`src/rtl/node_pkg.sv`:
```
// Shared types for the node skid buffer: FSM state encoding and an
// occupancy helper that maps each state to its entry count.
package node_pkg;

  typedef enum logic [1:0] {
    EMPTY = 2'd0,
    BUSY  = 2'd1,
    FULL  = 2'd2
  } node_skid_state_t;

  function automatic logic [1:0] occ_of(input node_skid_state_t s);
    logic [1:0] occ;
    case (s)
      EMPTY:   occ = 2'd0;
      BUSY:    occ = 2'd1;
      FULL:    occ = 2'd2;
      default: occ = 2'd0;
    endcase
    return occ;
  endfunction

endpackage

```
`src/rtl/node_sat_counter.sv`:
```
// Saturating up-counter with synchronous clear; clear wins over increment.
module node_sat_counter #(
  parameter int CNT_W = 16
) (
  input  logic             clk,
  input  logic             rst,
  input  logic             clr,
  input  logic             inc,
  output logic [CNT_W-1:0] count
);

  localparam logic [CNT_W-1:0] CNT_ONE = CNT_W'(1);
  localparam logic [CNT_W-1:0] CNT_MAX = {CNT_W{1'b1}};

  logic [CNT_W-1:0] count_r;

  // Counter register: clear, then saturating increment.
  always_ff @(posedge clk or posedge rst) begin
    if (rst) begin
      count_r <= {CNT_W{1'b0}};
    end else if (clr) begin
      count_r <= {CNT_W{1'b0}};
    end else if (inc && (count_r != CNT_MAX)) begin
      count_r <= count_r + CNT_ONE;
    end else begin
      count_r <= count_r;
    end
  end

  assign count = count_r;

endmodule

```
`src/rtl/node_skid_buffer_chk.sv`:
```
// Protocol checker: upstream and downstream handshakes can never both
// complete while the buffer is FULL, because up_ready_out is low there.
module node_skid_buffer_chk
  import node_pkg::*;
(
  input logic             clk,
  input logic             rst,
  input node_skid_state_t state,
  input logic             up_fire,
  input logic             dn_fire
);

  a_no_dual_fire_in_full: assert property (
    @(posedge clk) disable iff (rst)
    !((state == FULL) && up_fire && dn_fire)
  ) else $error("dual fire in FULL state");

endmodule

```
`src/rtl/node_skid_buffer.sv`:
```
// Two-entry skid buffer (main + skid register) with fully registered
// handshake outputs, occupancy report and a saturating stall counter.
module node_skid_buffer
  import node_pkg::*;
#(
  parameter int WIDTH = 32,
  parameter int CNT_W = 16
) (
  input  logic             clk,
  input  logic             rst,
  input  logic [WIDTH-1:0] data_in,
  input  logic             up_valid_in,
  output logic             up_ready_out,
  output logic [WIDTH-1:0] data_out,
  output logic             dn_valid_out,
  input  logic             dn_ready_in,
  input  logic             stat_clr,
  output logic [1:0]       occupancy,
  output logic [CNT_W-1:0] stall_cnt
);

  node_skid_state_t state_r;
  node_skid_state_t state_nxt_s;

  logic [WIDTH-1:0] main_r;
  logic [WIDTH-1:0] skid_r;
  logic             up_ready_r;
  logic             dn_valid_r;
  logic [1:0]       occ_r;

  logic up_fire_s;
  logic dn_fire_s;
  logic load_main_s;
  logic main_from_skid_s;
  logic load_skid_s;
  logic stall_s;

  assign up_fire_s = up_valid_in & up_ready_r;
  assign dn_fire_s = dn_valid_r & dn_ready_in;
  assign stall_s   = dn_valid_r & ~dn_ready_in;

  // Next-state and payload load decode.
  always_comb begin
    state_nxt_s      = state_r;
    load_main_s      = 1'b0;
    main_from_skid_s = 1'b0;
    load_skid_s      = 1'b0;
    case (state_r)
      EMPTY: begin
        if (up_fire_s) begin
          state_nxt_s = BUSY;
          load_main_s = 1'b1;
        end else begin
          state_nxt_s = EMPTY;
        end
      end
      BUSY: begin
        if (up_fire_s && !dn_fire_s) begin
          state_nxt_s = FULL;
          load_skid_s = 1'b1;
        end else if (up_fire_s && dn_fire_s) begin
          state_nxt_s = BUSY;
          load_main_s = 1'b1;
        end else if (dn_fire_s) begin
          state_nxt_s = EMPTY;
        end else begin
          state_nxt_s = BUSY;
        end
      end
      FULL: begin
        // up_ready is low here, so only the drain path can happen.
        if (dn_fire_s) begin
          state_nxt_s      = BUSY;
          load_main_s      = 1'b1;
          main_from_skid_s = 1'b1;
        end else begin
          state_nxt_s = FULL;
        end
      end
      default: begin
        state_nxt_s = EMPTY;
      end
    endcase
  end

  // State and registered handshake/occupancy outputs, all derived from next state.
  always_ff @(posedge clk or posedge rst) begin
    if (rst) begin
      state_r    <= EMPTY;
      up_ready_r <= 1'b0;
      dn_valid_r <= 1'b0;
      occ_r      <= 2'd0;
    end else begin
      state_r    <= state_nxt_s;
      up_ready_r <= (state_nxt_s != FULL);
      dn_valid_r <= (state_nxt_s != EMPTY);
      occ_r      <= occ_of(state_nxt_s);
    end
  end

  // Main payload register, refilled from upstream or promoted from skid.
  always_ff @(posedge clk or posedge rst) begin
    if (rst) begin
      main_r <= {WIDTH{1'b0}};
    end else if (load_main_s) begin
      main_r <= main_from_skid_s ? skid_r : data_in;
    end else begin
      main_r <= main_r;
    end
  end

  // Skid register catches the beat accepted in the cycle downstream stalls.
  always_ff @(posedge clk or posedge rst) begin
    if (rst) begin
      skid_r <= {WIDTH{1'b0}};
    end else if (load_skid_s) begin
      skid_r <= data_in;
    end else begin
      skid_r <= skid_r;
    end
  end

  assign up_ready_out = up_ready_r;
  assign dn_valid_out = dn_valid_r;
  assign data_out     = main_r;
  assign occupancy    = occ_r;

  node_sat_counter #(
    .CNT_W (CNT_W)
  ) u_stall_cnt (
    .clk   (clk),
    .rst   (rst),
    .clr   (stat_clr),
    .inc   (stall_s),
    .count (stall_cnt)
  );

  node_skid_buffer_chk u_chk (
    .clk     (clk),
    .rst     (rst),
    .state   (state_r),
    .up_fire (up_fire_s),
    .dn_fire (dn_fire_s)
  );

endmodule
```
`config.mk`:
```
export PLATFORM = asap7
export DESIGN_NAME = node_skid_buffer
export DESIGN_NICKNAME = d
export VERILOG_FILES = /design/src/rtl/node_pkg.sv /design/src/rtl/node_sat_counter.sv /design/src/rtl/node_skid_buffer_chk.sv /design/src/rtl/node_skid_buffer.sv
export SDC_FILE = /design/constraint.sdc
export NUM_CORES = 1
export LEC_CHECK = 0
export BUFFER_PORTS_ARGS = -buffer_cell BUFx3_ASAP7_75t_R
export CAP_MARGIN = 40
export CORE_MARGIN = 1
export CORE_UTILIZATION = 33
export CORNER = BC
export DETAILED_ROUTE_END_ITERATION = 10
export PLACE_DENSITY = 0.55
export RECOVER_POWER = 50
export SLEW_MARGIN = 20
export SYNTH_ARGS = -nofsm -noshare
export SYNTH_HDL_FRONTEND = slang
export SYNTH_HIERARCHICAL = 1
export SYNTH_MINIMUM_KEEP_SIZE = 0
export SYNTH_SLANG_ARGS = --single-unit
```
`constraint.sdc`:
```
# times in ps, capacitances in fF
create_clock -name clk -period 200 [get_ports clk]
set_input_delay 10 -clock clk [delete_from_list [all_inputs] [get_ports clk]]
set_output_delay 10 -clock clk [all_outputs]
set_load 2 [all_outputs]
```
`asap7_excerpts/config.mk`:
```
# Some lines of asap7/config.mk
# A value set with ?= is a default, which the design's own settings replace.
export DONT_USE_CELLS          = *x1p*_ASAP7* *xp*_ASAP7*
export DONT_USE_CELLS          += SDF* ICG*
export IO_PLACER_H             ?= M4
export IO_PLACER_V             ?= M5
export MIN_ROUTING_LAYER       ?= M2
export MIN_CLK_ROUTING_LAYER   ?= M4
export MAX_ROUTING_LAYER       ?= M7
```
`asap7_excerpts/tech.lef`:
```
# Some lines of asap7/lef/asap7_tech_1x_201209.lef
LAYER M2
  TYPE ROUTING ;
  DIRECTION HORIZONTAL ;
  WIDTH 0.018 ;
  PITCH 0.045 0.036 ;
END M2
LAYER M3
  TYPE ROUTING ;
  DIRECTION VERTICAL ;
  PITCH 0.036 ;
  WIDTH 0.018 ;
END M3
LAYER M4
  TYPE ROUTING ;
  DIRECTION HORIZONTAL ;
  PITCH 0.048 ;
  WIDTH 0.024 ;
END M4
LAYER M5
  TYPE ROUTING ;
  DIRECTION VERTICAL ;
  PITCH 0.048 ;
  WIDTH 0.024 ;
END M5
LAYER M6
  TYPE ROUTING ;
  DIRECTION HORIZONTAL ;
  PITCH 0.064 ;
  WIDTH 0.032 ;
END M6
LAYER M7
  TYPE ROUTING ;
  DIRECTION VERTICAL ;
  PITCH 0.064 ;
  WIDTH 0.032 ;
  TYPE ROUTING ;
  DIRECTION VERTICAL ;
END M7
# Some lines of asap7/lef/asap7sc7p5t_28_R_1x_220121a.lef
SITE asap7sc7p5t
  CLASS CORE ;
  SIZE 0.054 BY 0.270 ;
END asap7sc7p5t
```
`asap7_excerpts/setRC.tcl`:
```
# Some lines of asap7/setRC.tcl
# kohm/um and fF/um, for estimates until the routed wires are extracted.
set_layer_rc -layer M2 -resistance 4.62311E-02 -capacitance 1.84542E-01
set_layer_rc -layer M3 -resistance 3.63251E-02 -capacitance 1.53955E-01
set_layer_rc -layer M4 -resistance 2.03083E-02 -capacitance 1.89434E-01
set_layer_rc -layer M5 -resistance 1.93005E-02 -capacitance 1.71593E-01
set_layer_rc -layer M6 -resistance 1.18619E-02 -capacitance 1.76146E-01
set_layer_rc -layer M7 -resistance 1.25311E-02 -capacitance 1.47030E-01
set_wire_rc -signal -resistance 3.23151E-02 -capacitance 1.73323E-01
set_wire_rc -clock -resistance 5.13971E-02 -capacitance 1.44549E-01
```
`asap7_excerpts/cells.lib`:
```
/* An excerpt, not the whole library; the values are those that the flow read. Cells: for some kinds
   of gate, the type with the most instances after synthesis (run 1). It also covers part of the
   worst setup path after layout (run 1). Some of that path's arcs have their delay table, with only
   the index points near the path's slews and loads. Further tables are examples, with their first
   few index points only. Units and nominal conditions, the same in each file, are given once.
   Everything else is left out. */
/* asap7/lib/NLDM/asap7sc7p5t_AO_RVT_FF_nldm_211120.lib.gz */
library (asap7sc7p5t_AO_RVT_FF_nldm_211120) {
  delay_model : table_lookup;
  capacitive_load_unit (1,ff);
  leakage_power_unit : "1pW";
  time_unit : "1ps";
  voltage_unit : "1V";
  nom_temperature : 0;
  nom_voltage : 0.77;
  operating_conditions (PVT_0P77V_0C) {
    process : 1;
    temperature : 0;
    voltage : 0.77;
  }
  lu_table_template (delay_template_7x7_x1) {
    variable_1 : input_net_transition;
    variable_2 : total_output_net_capacitance;
  }
  cell (AO21x1_ASAP7_75t_R) {
    area : 0.08748;
    leakage_power () {
      value : 82.0151;
    }
    pin (Y) {
      direction : output;
      function : "(A1 * A2) + (B)";
      max_capacitance : 46.08;
      timing () {
        related_pin : "A2";
        timing_sense : positive_unate;
        timing_type : combinational;
        cell_rise (delay_template_7x7_x1) {
          index_1 ("10, 20, 40");
          index_2 ("1.44, 2.88, 5.76");
          values ( \
            "16.0403, 20.1113, 27.8128", \
            "18.2661, 22.3658, 30.0145", \
            "20.9522, 25.113, 32.9493" \
          );
        }
      }
    }
    pin (A1) {
      direction : input;
      capacitance : 0.620008;
    }
    pin (A2) {
      direction : input;
      capacitance : 0.634173;
    }
    pin (B) {
      direction : input;
      capacitance : 0.634463;
    }
  }
}
/* asap7/lib/NLDM/asap7sc7p5t_INVBUF_RVT_FF_nldm_220122.lib.gz */
library (asap7sc7p5t_INVBUF_RVT_FF_nldm_211120) {
  cell (INVx1_ASAP7_75t_R) {
    area : 0.04374;
    leakage_power () {
      value : 32.6162;
    }
    pin (Y) {
      direction : output;
      function : "!A";
      max_capacitance : 46.08;
    }
    pin (A) {
      direction : input;
      capacitance : 0.683716;
    }
  }
}
/* asap7/lib/NLDM/asap7sc7p5t_OA_RVT_FF_nldm_211120.lib.gz */
library (asap7sc7p5t_OA_RVT_FF_nldm_211120) {
  power_lut_template (power_template_7x7_x1) {
    variable_1 : input_transition_time;
    variable_2 : total_output_net_capacitance;
  }
  cell (OA211x2_ASAP7_75t_R) {
    area : 0.11664;
    leakage_power () {
      value : 109.87;
    }
    pin (Y) {
      direction : output;
      function : "(A1 * B * C) + (A2 * B * C)";
      max_capacitance : 92.16;
      internal_power () {
        related_pin : "C";
        when : "(!A1 * A2 * B)";
        rise_power (power_template_7x7_x1) {
          index_1 ("5, 10, 20");
          index_2 ("1.44, 2.88");
          values ( \
            "0.241871, 0.248194", \
            "0.239628, 0.245737", \
            "0.236844, 0.242005" \
          );
        }
      }
    }
    pin (A1) {
      direction : input;
      capacitance : 0.541166;
    }
    pin (A2) {
      direction : input;
      capacitance : 0.570419;
    }
    pin (B) {
      direction : input;
      capacitance : 0.437017;
    }
    pin (C) {
      direction : input;
      capacitance : 0.447261;
    }
  }
}
/* asap7/lib/NLDM/asap7sc7p5t_SIMPLE_RVT_FF_nldm_211120.lib.gz */
library (asap7sc7p5t_SIMPLE_RVT_FF_nldm_250407) {
  lu_table_template (delay_template_7x7) {
    variable_1 : input_net_transition;
    variable_2 : total_output_net_capacitance;
  }
  cell (AND2x2_ASAP7_75t_R) {
    area : 0.08748;
    pin (Y) {
      direction : output;
      function : "(A * B)";
      max_capacitance : 92.16;
      timing () {
        related_pin : "B";
        timing_sense : positive_unate;
        timing_type : combinational;
        cell_rise (delay_template_7x7) {
          index_1 ("5, 10");
          index_2 ("1.44, 2.88");
          values ( \
            "14.5526, 17.064", \
            "16.0074, 18.5079" \
          );
        }
      }
    }
    pin (A) {
      direction : input;
      capacitance : 0.565527;
    }
    pin (B) {
      direction : input;
      capacitance : 0.577011;
    }
  }
  cell (OR2x2_ASAP7_75t_R) {
    area : 0.08748;
    cell_leakage_power : 106.799;
    leakage_power () {
      value : 106.799;
    }
    pin (Y) {
      direction : output;
      function : "(A) + (B)";
      max_capacitance : 92.16;
    }
    pin (A) {
      direction : input;
      capacitance : 0.574119;
    }
    pin (B) {
      direction : input;
      capacitance : 0.572042;
    }
  }
  cell (XNOR2x2_ASAP7_75t_R) {
    area : 0.16038;
    pin (Y) {
      direction : output;
      function : "(A * B) + (!A * !B)";
      max_capacitance : 92.16;
      timing () {
        related_pin : "B";
        timing_sense : non_unate;
        timing_type : combinational;
        cell_rise (delay_template_7x7) {
          index_1 ("10, 20, 40, 80");
          index_2 ("1.44, 2.88");
          values ( \
            "21.748, 24.0141", \
            "24.3823, 26.647", \
            "27.984, 30.251", \
            "33.1852, 35.4639" \
          );
        }
      }
    }
    pin (A) {
      direction : input;
      capacitance : 1.08224;
    }
    pin (B) {
      direction : input;
      capacitance : 1.01434;
    }
  }
}
/* asap7/lib/NLDM/asap7sc7p5t_SEQ_RVT_FF_nldm_220123.lib */
library (asap7sc7p5t_SEQ_RVT_FF_nldm_220123) {
  lu_table_template (delay_template_7x7) {
    variable_1 : input_net_transition;
    variable_2 : total_output_net_capacitance;
  }
  power_lut_template (passive_power_template_7x1) {
    variable_1 : input_transition_time;
  }
  cell (DFFASRHQNx1_ASAP7_75t_R) {
    area : 0.37908;
    leakage_power () {
      value : 190.671;
    }
    pin (QN) {
      direction : output;
      function : "IQN";
      max_capacitance : 46.08;
      timing () {
        related_pin : "CLK";
        timing_sense : non_unate;
        timing_type : rising_edge;
        cell_fall (delay_template_7x7) {
          index_1 ("10, 20, 40");
          index_2 ("1.44, 2.88");
          values ( \
            "41.9779, 48.2945", \
            "44.7739, 51.0991", \
            "48.9207, 55.2367" \
          );
        }
      }
    }
    pin (CLK) {
      direction : input;
      capacitance : 0.503152;
      internal_power () {
        when : "(!D * !RESETN * !SETN * !QN)";
        rise_power (passive_power_template_7x1) {
          index_1 ("5, 10");
          values ( \
            "0.3345, 0.32966" \
          );
        }
      }
    }
    pin (D) {
      direction : input;
      capacitance : 0.623429;
    }
    pin (RESETN) {
      direction : input;
      capacitance : 0.802909;
    }
    pin (SETN) {
      direction : input;
      capacitance : 1.16446;
    }
    ff (IQN,IQNN) {
      clear : "!SETN";
      clocked_on : "CLK";
      next_state : "!D";
      preset : "!RESETN";
    }
  }
}
```
Word-level counts from Yosys, hierarchy flattened
Index checks and enable logic that the tools add are counted.
W data, S select, Z words.
{"block": "op_classes", "bitwise_logic": 4, "n_addsub": 1, "n_reduce_logical": 7, "eq_ne": 6, "muxes": 18}
{"op": "$mux W16", "n": 2}
{"op": "$mux W32", "n": 1}
{"op": "$add A16 B1 Y16 const B", "n": 1}
{"op": "$ne A16 B16 Y1 const B", "n": 1}
{"op": "$mux W1", "n": 10}
{"op": "$pmux W2 S3", "n": 1}
{"op": "$eq A2 B1 Y1 const B", "n": 2}
{"op": "$eq A2 B2 Y1 const B", "n": 2}
{"op": "$mux W2", "n": 2}
{"op": "$pmux W2 S2", "n": 1}
{"op": "$reduce_bool A2 Y1", "n": 2}
{"op": "$and A1 B1 Y1", "n": 3}
{"op": "$logic_and A1 B1 Y1", "n": 3}
{"op": "$pmux W1 S3", "n": 1}
{"op": "$logic_not A2 Y1", "n": 1}
{"op": "$ne A2 B2 Y1 const B", "n": 1}
{"op": "$logic_not A1 Y1", "n": 1}
{"op": "$not A1 Y1", "n": 1}
{"block": "totals", "word_cells": 43, "output_inout_bits": 52, "reg_bits": 86}

Longest topological paths before layout
Gate-level depths: netlist (run 1).
{"block": "logic_depth", "word_depth": 7, "depth_mapped": 7}

Cells and area by module
The synthesis (run 1) kept the hierarchy.
{"module": "node_skid_buffer", "area_per_inst_um2": 56.220, "seq_area_each_um2": 25.777, "cells_per_inst": 378, "n_inst": 1}
{"module": "node_sat_counter", "area_per_inst_um2": 12.816, "seq_area_each_um2": 6.065, "cells_per_inst": 93, "n_inst": 1}

Worst setup path after synthesis (run 1)
No wires, ideal clock.
{"block": "synth_path", "path_type": "register to register", "from": "reg u_stall_cnt.count_r[1] (netlist: u_stall_cnt/count[1])", "to": "reg u_stall_cnt.count_r[8] (netlist: u_stall_cnt/count[8])", "stages_incl_launch_ff": 7, "t_arrival_ps": 173.5, "required_time_ps": 185.4, "slack_ps": 11.9, "path_cell_list": "DFFASRHQNx1 > OR5x1 > NOR3x1 > AO21x1 > BUFx6f > XNOR2x1 > AND2x2"}
{"block": "synth_via", "elab_chain_len": 3}
{"item": "start, declared", "line_no": "node_sat_counter.sv:15", "source": "logic [CNT_W-1:0] count_r;"}
{"item": "start signal, assigned", "line_no": "node_sat_counter.sv:20", "source": "count_r <= {CNT_W{1'b0}};"}
{"item": "start signal, assigned", "line_no": "node_sat_counter.sv:22", "source": "count_r <= {CNT_W{1'b0}};"}
{"item": "start signal, assigned", "line_no": "node_sat_counter.sv:24", "source": "count_r <= count_r + CNT_ONE;"}
{"item": "$add A16 B1 Y16 or $ne A16 B16 Y1 (tied branches)", "line_no": "node_sat_counter.sv:24, node_sat_counter.sv:23"}
{"item": "$mux W16 or $logic_and A1 B1 Y1 (tied branches)", "line_no": "node_sat_counter.sv:23", "source": "end else if (inc && (count_r != CNT_MAX)) begin"}
{"item": "$mux W16 or $reduce_bool A2 Y1 (tied branches)"}
Parallel ways exist; a longest one is shown, timed or not. The select of a mux whose other input is x is not followed.
A chain may end at the register's enable or synchronous reset.

Final worst setup path (run 1)
{"block": "layout_path", "from": "reg u_stall_cnt.count_r[7] (netlist: u_stall_cnt/count[7])", "to": "reg u_stall_cnt.count_r[4] (netlist: u_stall_cnt/count[4])"}
{"block": "layout_via", "elab_chain_len": 3}
{"item": "$ne A16 B16 Y1", "line_no": "node_sat_counter.sv:23"}
{"item": "$logic_and A1 B1 Y1", "line_no": "node_sat_counter.sv:23"}
{"item": "$reduce_bool A2 Y1 (no source line)"}
Every way passes these cells.

The excerpt's cells in the synthesized netlist (run 1)
{"cell_type": "INVx1", "n": 88, "area_um2": 3.849}
{"cell_type": "DFFASRHQNx1", "n": 84, "area_um2": 31.843}
{"cell_type": "AO21x1", "n": 41, "area_um2": 3.587}
{"cell_type": "OA211x2", "n": 39, "area_um2": 4.549}
{"cell_type": "OR2x2", "n": 36, "area_um2": 3.149}
{"cell_type": "AND2x2", "n": 4, "area_um2": 0.350}
{"cell_type": "XNOR2x2", "n": 2, "area_um2": 0.321}
{"cell_type": "other types (24)", "n": 177, "area_um2": 21.389}
{"cell_type": "all cells", "n": 471, "area_um2": 69.036}

Worst setup path after layout (run 1), arc by arc
Loads are pin plus wire capacitance. Wire resistance can move a delay away from a plain table lookup.
{"block": "layout_path_start", "path_type": "register to register", "launch_clock_arrival_ps": 47.9}
{"cell_type": "DFFASRHQNx1", "arc": "CLK -> QN", "edges": "rise -> fall", "input_wire_delay_ps": 0.0, "input_transition_ps": 20.6, "load_cap_fF": 2.88, "arc_delay_ps": 51.1, "out_arrival_ps": 99.0}
{"cell_type": "OR5x1", "arc": "B -> Y", "edges": "fall -> fall", "input_wire_delay_ps": 0.1, "input_transition_ps": 27.2, "load_cap_fF": 2.98, "arc_delay_ps": 40.6, "out_arrival_ps": 139.8}
{"cell_type": "NOR3x1", "arc": "B -> Y", "edges": "fall -> rise", "input_wire_delay_ps": 0.3, "input_transition_ps": 23.8, "load_cap_fF": 1.50, "arc_delay_ps": 14.0, "out_arrival_ps": 154.1}
{"cell_type": "BUFx3", "arc": "A -> Y", "edges": "rise -> rise", "input_wire_delay_ps": 0.1, "input_transition_ps": 17.9, "load_cap_fF": 3.84, "arc_delay_ps": 17.8, "out_arrival_ps": 172.0}
{"cell_type": "AO21x1", "arc": "A2 -> Y", "edges": "rise -> rise", "input_wire_delay_ps": 0.2, "input_transition_ps": 11.3, "load_cap_fF": 3.02, "arc_delay_ps": 20.7, "out_arrival_ps": 192.9}
{"cell_type": "XNOR2x2", "arc": "B -> Y", "edges": "rise -> rise", "input_wire_delay_ps": 0.2, "input_transition_ps": 21.5, "load_cap_fF": 0.59, "arc_delay_ps": 23.3, "out_arrival_ps": 216.4}
{"cell_type": "AND2x2", "arc": "B -> Y", "edges": "rise -> rise", "input_wire_delay_ps": 0.0, "input_transition_ps": 6.5, "load_cap_fF": 0.68, "arc_delay_ps": 13.7, "out_arrival_ps": 230.1}
{"block": "layout_capture", "t_arrival_ps": 230.1, "required_time_ps": 235.1, "slack_ps": 4.9}

==> results of run 1 <==
where the power goes:
part	switching, mW	internal (mW)
Sequential	0.141	0.974
Combinational	0.828	1.05
Clock	0.237	0.132
cell type report:
class / count / area [um^2]
Clock buffer: 10 / 0.991
Clock inverter: 6 / 0.481
Fill cell: 1088 / 114
Inverter: 92 / 4.13
Multi-Input combinational cell: 261 / 30.1
Sequential cell: 84 / 31.8
Tap cell: 106 / 3.09
Tie cell: 84 / 3.67
Timing Repair Buffer: 221 / 18.1
worst min-delay path: stages:
cell      delay (ps)
BUFx2             10
BUFx2             12
BUFx3             12
BUFx2             14
AOI211x1           7
kinds of logic after synthesis:
group,Yosys count
xor+xnor,4
other cells,2
compound gates,158
buf+inv,124
simple gates,99
flops,84
cell usage after synthesis:
cell	instances
AND2x2	4
AND3x1	6
AND4x1	2
AO21x1	41
AO31x2	32
AOI211x1	1
AOI21x1	2
BUFx2	22
BUFx3	2
BUFx6f	8
DFFASRHQNx1	84
INVx1	88
INVx2	2
INVx3	1
INVx4	1
NAND2x1	35
NOR2x1	2
NOR3x1	1
OA211x2	39
OA21x2	36
OAI21x1	7
OR2x2	36
OR3x1	7
OR3x2	2
OR4x1	2
OR4x2	1
OR5x1	1
TIEHIx1	2
XNOR2x1	1
XNOR2x2	2
XOR2x2	1
path summary, 6_finish.rpt:
path,depth (start not counted),from,end
max in group asynchronous,5,rst,data_out[17]
worst max register to register,6,u_stall_cnt/count[7],u_stall_cnt/count[4]
worst max-delay path,6,u_stall_cnt/count[7],u_stall_cnt/count[4]
worst min register to register,1,u_stall_cnt/count[15],u_stall_cnt/count[14]
min in group asynchronous,4,rst,u_stall_cnt/count[5]
worst min-delay path,5,stat_clr,u_stall_cnt/count[14]
sequential cells by signal, indices dropped and copies added (netlist names):
name               flops
data_out              32
dn_valid_out           1
occupancy              2
skid_r                32
u_stall_cnt/count     16
up_ready_out           1
layer usage:
layer | track usage | wire length [um] | vias to the layer above | share of wire
M7 | 0 | 0 | - | 0
M1 | - | - | 2028 | -
M5 | 0.0235 | 57 | 0 | 0.037
M6 | 0 | 0 | 0 | 0
M3 | 0.152 | 762 | 266 | 0.49
M2 | 0.158 | 597 | 2886 | 0.39
M4 | 0.0231 | 126 | 61 | 0.082
per-stage QoR:
step | hold WS [ps] | std cells
floorplan | 4.58 | 553
global placement | 19.2 | 745
detailed placement | 19.6 | 745
CTS | 0.604 | 864
global route | 0.638 | 864
finish | 3.58 | 864
cells in the final DEF, fill, tap and decap left out, drive strengths merged, types with 3 or more instances in the layout:
master and instances:
AO31 32, DFFASRHQN 84, AND2 4, AND3 6, NAND2 35, OAI21 7, TIEHI 84, OR2 36
OA211 39, XNOR2 3, INV 98, OR4 3, OA21 36, BUF 231, OR3 9, AO21 41
what timing repair did:
action                                 CTS  global route
hold buffers                           103             0
setup endpoints to repair                0             1
gates resized for setup                  0             1
endpoints found under the hold margin  157             0
==> flow_metrics.py, run 1 <==
metrics = {
    "run_status": {
        "status": "finished clean",
    },
    "detailed_routing": {
        "drt_pass1_iterations": 3,
        "wire_per_inst_um": 1.79,
        "drc": 0,
        "drt_wl_total_um": 1540,
        "first_iter_violations": 140,
        "via_count": 5241,
        "viasPerCell": 6.07,
        "postRouteAntennaNets": 0,
    },
    "place": {
        "hpwl_um": 1030,
        "place_area_um2": 83.5,
        "pre_cts_slack_ps": 9.89,
        "gp_congestion": 0.564,
        "place.port_buffers": 88,
    },
    "clocking": {
        "cts-root-buf": "BUFx4",
        "insertion_delay_ps": 48,
        "clk_pin_slew_ps": 21,
        "postCtsSetupBuffers": 0,
        "cts_buffers": 9,
        "htreeDepth": 3,
        "cts_num_sinks": 84,
        "cts_buffer_depth": 2,
        "cts_tree": "done",
    },
    "floorplan": {
        "initial_core_util": 0.335,
        "rows": 53,
        "fp.coreArea_um2": 206,
        "die_w_um": 16.5,
        "dieHeight_um": 16.5,
        "die_area_um2": 271,
        "ios": 89,
    },
    "sta": {
        "clock_skew_ps": 3.26,
        "tightest_slew_ps": 244,
        "setup_viol": 0,
        "hold_violations": 0,
        "slew_headroom": 0.237,
        "setup_ws_ps": 4.93,
        "period_needed_ps": 195,
        "finalCritPeriodShare": 0.975,
        "fin_tns_setup_ps": 0,
        "rsz0062_at_grt": "false",
        "slew_violations": 0,
        "fmax_ghz": 5.13,
    },
    "synth": {
        "synth_cell_type_count": 31,
        "synth_compound_area_frac": 0.297,
        "syn_inst": 471,
        "synth_top_cell_area_share": 0.461,
        "synth_fa_ha_area_frac": 0,
        "syn_area_per_cell_um2": 0.147,
        "synth-xor-area-share": 0.00950,
        "synth_top_area_cell": "DFFASRHQNx1",
        "synth-simple-area-share": 0.129,
        "yosys_register_bits": 84,
        "seq_area_frac_synth": 0.461,
        "synth-warning-count": 33,
        "synth_comb_area_leader": "compound AO/OA/AOI/OAI gates",
        "synth.cell_area_um2": 69.0,
        "synth_area_leaders": "DFFASRHQNx1, AO31x2, OA211x2",
    },
    "critical_path": {
        "critPathBufInv": 1,
        "r2r_slack_ps": 5,
        "worstPathCellList": "OR5x1, NOR3x1, BUFx3, AO21x1, XNOR2x2, AND2x2",
        "cpPeakStageDelay_ps": 51,
        "crit_arrival_ps": 230,
        "crit_slowest_cell": "DFFASRHQNx1",
        "crit_type": "flop to flop",
        "critPathMaxFanout": 5,
        "end_kind": "flop",
        "startpoint_type": "flop",
        "path_delay_family": "simple AND/OR/NAND/NOR gates",
        "required_ps": 235,
    },
    "global_routing": {
        "grt_max_degree": 69,
        "track_usage": 0.0728,
        "gr-total-overflow": 0,
        "grt_first_pass_wirelength_um": 2520,
        "grt_pass1_vias": 5307,
    },
    "hold_path": {
        "min_path_type": "primary input to flop",
    },
    "power": {
        "power_mw": 3.36,
        "leakage_nw": 46.5,
        "vdd_drop_max_uv": 8650,
        "power_density_nw_per_um2": 36400,
    },
    "layout": {
        "fin_util": 0.448,
        "final_area_um2": 92.4,
        "nNetsFinal": 790,
        "n_antenna_cell": 0,
        "syn_to_final_growth_pct": 33.8,
        "layout-drive-gt1-share": 0.522,
    },
    "job": {
        "maxCapViolCount": 0,
    },
}
Power figures use the tool's default switching activity.
==> run 2, diff against run 1 <==
--- a/config.mk
+++ b/config.mk
@@ -5,6 +5,7 @@
 export SDC_FILE = /design/constraint.sdc
 export NUM_CORES = 1
 export LEC_CHECK = 0
+export ABC_AREA = 1
 export BUFFER_PORTS_ARGS = -buffer_cell BUFx3_ASAP7_75t_R
 export CAP_MARGIN = 40
 export CORE_MARGIN = 1
==> flow_metrics.py, run 2 <==
metrics = {
    "critical_path": {
        "worstPathCellList": "NOR2x2, NAND2x2, NOR2x2, NAND2x1, AOI21x1, BUFx6f, NAND2x1, OAI21x1",
        "crit_type": "flop to flop",
        "required_ps": 243,
        "critPathBufInv": 1,
        "cpPeakStageDelay_ps": 54,
        "end_kind": "flop",
        "startpoint_type": "flop",
        "critPathMaxFanout": 14,
        "path_delay_family": "simple AND/OR/NAND/NOR gates",
        "crit_slowest_cell": "DFFASRHQNx1",
        "crit_arrival_ps": 234,
    },
    "sta": {
        "slew_headroom": 0.673,
        "slew_violations": 0,
        "clock_skew_ps": 3.08,
        "setup_viol": 0,
        "whs_ps": 4.23,
        "period_needed_ps": 191,
        "tightest_slew_ps": 105,
        "rsz0062_at_grt": "false",
        "finalCritPeriodShare": 0.954,
        "fin_tns_setup_ps": 0,
        "fmax_ghz": 5.24,
        "hold_violations": 0,
    },
    "global_routing": {
        "track_usage": 0.0670,
        "grt_first_pass_wirelength_um": 2570,
        "grt_max_degree": 27,
        "grt_pass1_vias": 5353,
        "gr-total-overflow": 0,
    },
    "synth": {
        "syn_inst": 528,
        "synth_top_cell_area_share": 0.421,
        "syn_area_per_cell_um2": 0.143,
        "synth_top_flop_cell": "DFFASRHQNx1",
        "seq_area_frac_synth": 0.421,
        "synth_area_leaders": "DFFASRHQNx1, NAND2x2, NOR2x1",
        "synth.most_common_cell": "NOR2x1",
        "async_reset_ff_frac": 1.00,
        "synth_top_area_cell": "DFFASRHQNx1",
        "synth-warning-count": 33,
        "ys_top_cells_by_count": "NOR2x1, DFFASRHQNx1, INVx1",
        "synth.cell_area_um2": 75.7,
        "yosys_register_bits": 84,
        "synth_cell_type_count": 27,
    },
    "clocking": {
        "cts_buffers": 9,
        "clk_pin_slew_ps": 20,
        "cts_resized": 0,
        "cts-root-buf": "BUFx4",
        "cts_tree": "done",
        "cts_num_sinks": 84,
        "insertion_delay_ps": 48,
        "cts_buffer_depth": 2,
        "htreeDepth": 3,
    },
    "detailed_routing": {
        "postRouteAntennaNets": 0,
        "wire_per_inst_um": 1.65,
        "via_count": 5335,
        "drc": 0,
        "drt_wl_total_um": 1560,
        "viasPerCell": 5.68,
        "drt_pass1_iterations": 4,
        "first_iter_violations": 146,
    },
    "floorplan": {
        "rows": 55,
        "ios": 89,
        "die_w_um": 17.1,
        "die_area_um2": 294,
        "dieHeight_um": 17.1,
        "fp.coreArea_um2": 224,
        "initial_core_util": 0.338,
    },
    "power": {
        "power_density_nw_per_um2": 32700,
        "power_mw": 3.29,
        "vdd_drop_max_uv": 6640,
        "leakage_nw": 52.3,
    },
    "layout": {
        "regArea_um2": 31.8,
        "multi_input_area_um2": 37.8,
        "fin_util": 0.450,
        "final_common_cell": "BUFx2",
        "nFillCells": 1206,
        "layout_common_cells": "BUFx2, BUFx3, NOR2x1",
        "nNetsFinal": 862,
        "layout-drive-gt1-share": 0.418,
        "n_antenna_cell": 0,
        "syn_to_final_growth_pct": 32.9,
    },
    "place": {
        "gp_congestion": 0.545,
        "place.port_buffers": 88,
        "hpwl_um": 1150,
    },
    "job": {
        "maxCapViolCount": 0,
    },
    "hold_path": {
        "min_path_type": "primary input to flop",
    },
    "run_status": {
        "status": "finished clean",
    },
}
run 2: cell count changes after synthesis, moves of 13 or more:
cell / delta
NAND2x2: +65
OR2x2: -36
INVx1: -19
OA211x2: -39
OAI21x1: +49
NOR2x1: +91
OA21x2: -13
AO31x2: -31
AOI21x1: +31
AO21x1: -29
run 2: metrics by stage:
step | cell area, um^2 | std cells | setup WS [ps]
3_5_place_dp | 91.0 | 817 | 7.29
2_1_floorplan | 79.3 | 610 | 8.30
5_1_grt | 101 | 940 | 1.51
3_3_place_gp | 91.0 | 817 | 12.7
4_1_cts | 101 | 937 | 1.81
6_report | 101 | 940 | 9.20
run 2: worst paths after layout:
path	from	end	slack, ps	depth (start not counted)
min in group asynchronous	rst	u_stall_cnt/count[13]	9	4
max reg2reg	u_stall_cnt/count[0]	u_stall_cnt/count[8]	9	8
min reg2reg	skid_r[22]	skid_r[22]	41	1
max	u_stall_cnt/count[0]	u_stall_cnt/count[8]	9	8
max in group asynchronous	rst	data_out[1]	145	5
min	dn_ready_in	up_ready_out	4	4
run 2: layout make-up:
type / instances / share of cell area
clock inverter: 2 / 0.00159
clock buffer: 14 / 0.0180
tap: 110 / 0.0319
tie: 84 / 0.0365
sequential: 84 / 0.317
inverter: 73 / 0.0330
multi-input combinational: 344 / 0.376
timing repair buffer: 229 / 0.187
run 2: routing by layer:
layer / wire [um] / track usage
M2: 623 / 0.151
M3: 773 / 0.135
M4: 98 / 0.0185
M5: 59 / 0.0232
M6: 0 / 0
M7: 0 / 0
run 2: cells by family (layout without fill, tap and decap cells):
kind of cell	count (synthesis)	count (layout)	share of synthesized area
compound gates	127	127	0.189
xor+xnor	4	4	0.00848
buf+inv	98	318	0.0790
flops	84	84	0.421
other cells	2	84	0.00116
simple gates	213	213	0.301
run 2: worst min-delay path, stage by stage:
cell	delay (ps)
BUFx3	13
AOI21x1	12
BUFx6f	17
AOI22x1	11
run 2: report_power, final:
group          internal, mW  total [mW]  switching [mW]  leakage (nW)
Combinational         0.717        1.71           0.989          41.0
Clock                 0.231       0.458           0.227          1.60
Sequential            0.960        1.12           0.163          9.65
Total                  1.91        3.29            1.38          52.3
run 2: timing repair:
action	4_1_cts	5_1_grt
setup buffers	0	3
hold buffers	104	0
endpoints found under the setup margin	0	13
endpoints found under the hold margin	108	0
==> run 3, diff against run 2 <==
--- a/config.mk
+++ b/config.mk
@@ -13,7 +13,6 @@
 export CORNER = BC
 export DETAILED_ROUTE_END_ITERATION = 10
 export PLACE_DENSITY = 0.55
-export RECOVER_POWER = 50
 export SLEW_MARGIN = 20
 export SYNTH_ARGS = -nofsm -noshare
 export SYNTH_HDL_FRONTEND = slang
==> flow_metrics.py, run 3 (synthesized netlist as in run 2, its figures left out) <==
metrics = {
    "power": {
        "leakage_nw": 52.6,
        "power_density_nw_per_um2": 32700,
        "vdd_drop_max_uv": 6710,
    },
    "sta": {
        "period_needed_ps": 191,
        "fin_tns_setup_ps": 0,
        "hold_violations": 0,
        "clock_skew_ps": 3.13,
        "slew_headroom": 0.673,
        "tightest_slew_ps": 105,
        "rsz0062_at_grt": "false",
        "setup_viol": 0,
        "whs_ps": 4.40,
        "slew_violations": 0,
        "finalCritPeriodShare": 0.956,
        "fmax_ghz": 5.23,
    },
    "layout": {
        "layout_common_cells": "BUFx3, BUFx2, NOR2x1",
        "syn_to_final_growth_pct": 33.2,
        "nNetsFinal": 862,
        "layout-drive-gt1-share": 0.419,
        "nFillCells": 1202,
        "final_common_cell": "BUFx3",
        "n_antenna_cell": 0,
    },
    "floorplan": {
        "fp.coreArea_um2": 224,
        "initial_core_util": 0.338,
        "die_w_um": 17.1,
        "die_area_um2": 294,
        "ios": 89,
        "dieHeight_um": 17.1,
        "rows": 55,
    },
    "critical_path": {
        "startpoint_type": "flop",
        "critPathBufInv": 3,
        "path_delay_family": "flip-flops",
        "end_kind": "flop",
        "r2r-start": "occupancy[0]",
        "crit_type": "flop to flop",
        "r2r.worst_path.cells": 7,
        "cpPeakStageDelay_ps": 60,
        "crit_arrival_ps": 227,
        "required_ps": 236,
        "r2r_slack_ps": 9,
        "critPathMaxFanout": 20,
        "worstPathCellList": "AOI21x1, BUFx6f, NAND2x2, BUFx6f, NOR2x1, AOI21x1, BUFx2",
        "crit_slowest_cell": "DFFASRHQNx1",
        "r2r-end": "skid_r[30]",
    },
    "detailed_routing": {
        "viasPerCell": 5.71,
        "wire_per_inst_um": 1.65,
        "wl_m4_um": 99,
        "drt_pass1_iterations": 4,
        "drt_wl_total_um": 1560,
        "wl_m2_um": 625,
        "routed-wl-m3_um": 772,
        "postRouteAntennaNets": 0,
        "drc": 0,
        "first_iter_violations": 133,
        "via_count": 5366,
    },
    "clocking": {
        "cts-root-buf": "BUFx4",
        "cts_num_sinks": 84,
        "htreeDepth": 3,
        "cts_resized": 0,
        "cts_tree": "done",
        "cts_buffers": 9,
        "clk_pin_slew_ps": 19,
        "insertion_delay_ps": 49,
        "cts_buffer_depth": 2,
    },
    "global_routing": {
        "grt_first_pass_wirelength_um": 2570,
        "grt.busiest_layer": "M2",
        "grt_max_degree": 27,
        "track_usage": 0.0670,
        "use_m4": 0.0185,
        "gr-total-overflow": 0,
        "globalRoutem3Util": 0.135,
        "grt_pass1_vias": 5353,
        "globalRoutem2Util": 0.151,
    },
    "job": {
        "maxCapViolCount": 0,
    },
    "place": {
        "place.port_buffers": 88,
        "gp_congestion": 0.545,
        "hpwl_um": 1150,
    },
    "hold_path": {
        "worst_hold_startpoint": "dn_ready_in",
        "min_path_type": "primary input to flop",
        "holdPathStages": 4,
        "min_to": "u_stall_cnt/count[15]",
    },
    "run_status": {
        "status": "finished clean",
    },
}
[run 3: through the flow]
stage               instances  power [mW]  instance area, um^2  setup WS (ps)   util
floorplan                 610        2.43                 79.3           8.30      -
finish                    940        3.30                  101           8.74  0.451
global placement          817        2.78                 91.0           12.7  0.407
CTS                       937        3.32                  101           1.81  0.450
detailed placement        817        2.80                 91.0           7.29  0.407
global route              940        3.42                  101           1.51  0.451
[run 3: worst max-delay path by stage]
stage	from	endpoint	slack, ps	depth (start not counted)
2_1_floorplan	u_stall_cnt/count[0]	u_stall_cnt/count[11]	8	7
3_3_place_gp	occupancy[1]	skid_r[8]	13	6
3_5_place_dp	occupancy[1]	skid_r[8]	7	6
4_1_cts	occupancy[1]	skid_r[29]	2	7
5_1_grt	occupancy[0]	skid_r[13]	2	7
6_report	occupancy[0]	skid_r[30]	9	7
[run 3: metal layers]
metal / part of all wire / vias up
M6: 0 / 0
M5: 0.037 / 0
M4: 0.064 / 58
M2: 0.40 / 2962
M1: - / 2134
M3: 0.50 / 212
M7: 0 / -
[run 3: what timing repair did]
action                     4_1_cts  5_1_grt
hold endpoints to repair       108        0
hold buffers                   104        0
setup endpoints to repair        0       13
setup buffers                    0        3
[run 3: layout make-up]
| cell class | instances | area (um^2) | area share |
|---|---|---|---|
| multi-input cells | 344 | 37.8 | 0.375 |
| flip-flops and latches | 84 | 31.8 | 0.316 |
| repair buffers | 229 | 19.0 | 0.189 |
| tie cells | 84 | 3.67 | 0.0364 |
| inverters | 73 | 3.34 | 0.0331 |
| well taps | 110 | 3.21 | 0.0318 |
| clock buffers | 14 | 1.81 | 0.0179 |
| clock inverters | 2 | 0.160 | 0.00159 |
[run 3: power by group]
group          switching, mW  internal, mW
sequential             0.163         0.960
clock                  0.227         0.231
combinational          0.991         0.729
total                   1.38          1.92
[run 3: worst register-to-register path, delay by kind of cell, from the launching register on]
| kind | cells | stage delay (ps) |
|---|---|---|
| buffers and inverters | 3 | 58 |
| DFF | 1 | 60 |
| AOI/OAI and AO/OA | 2 | 28 |
| and+or+nand+nor | 2 | 33 |
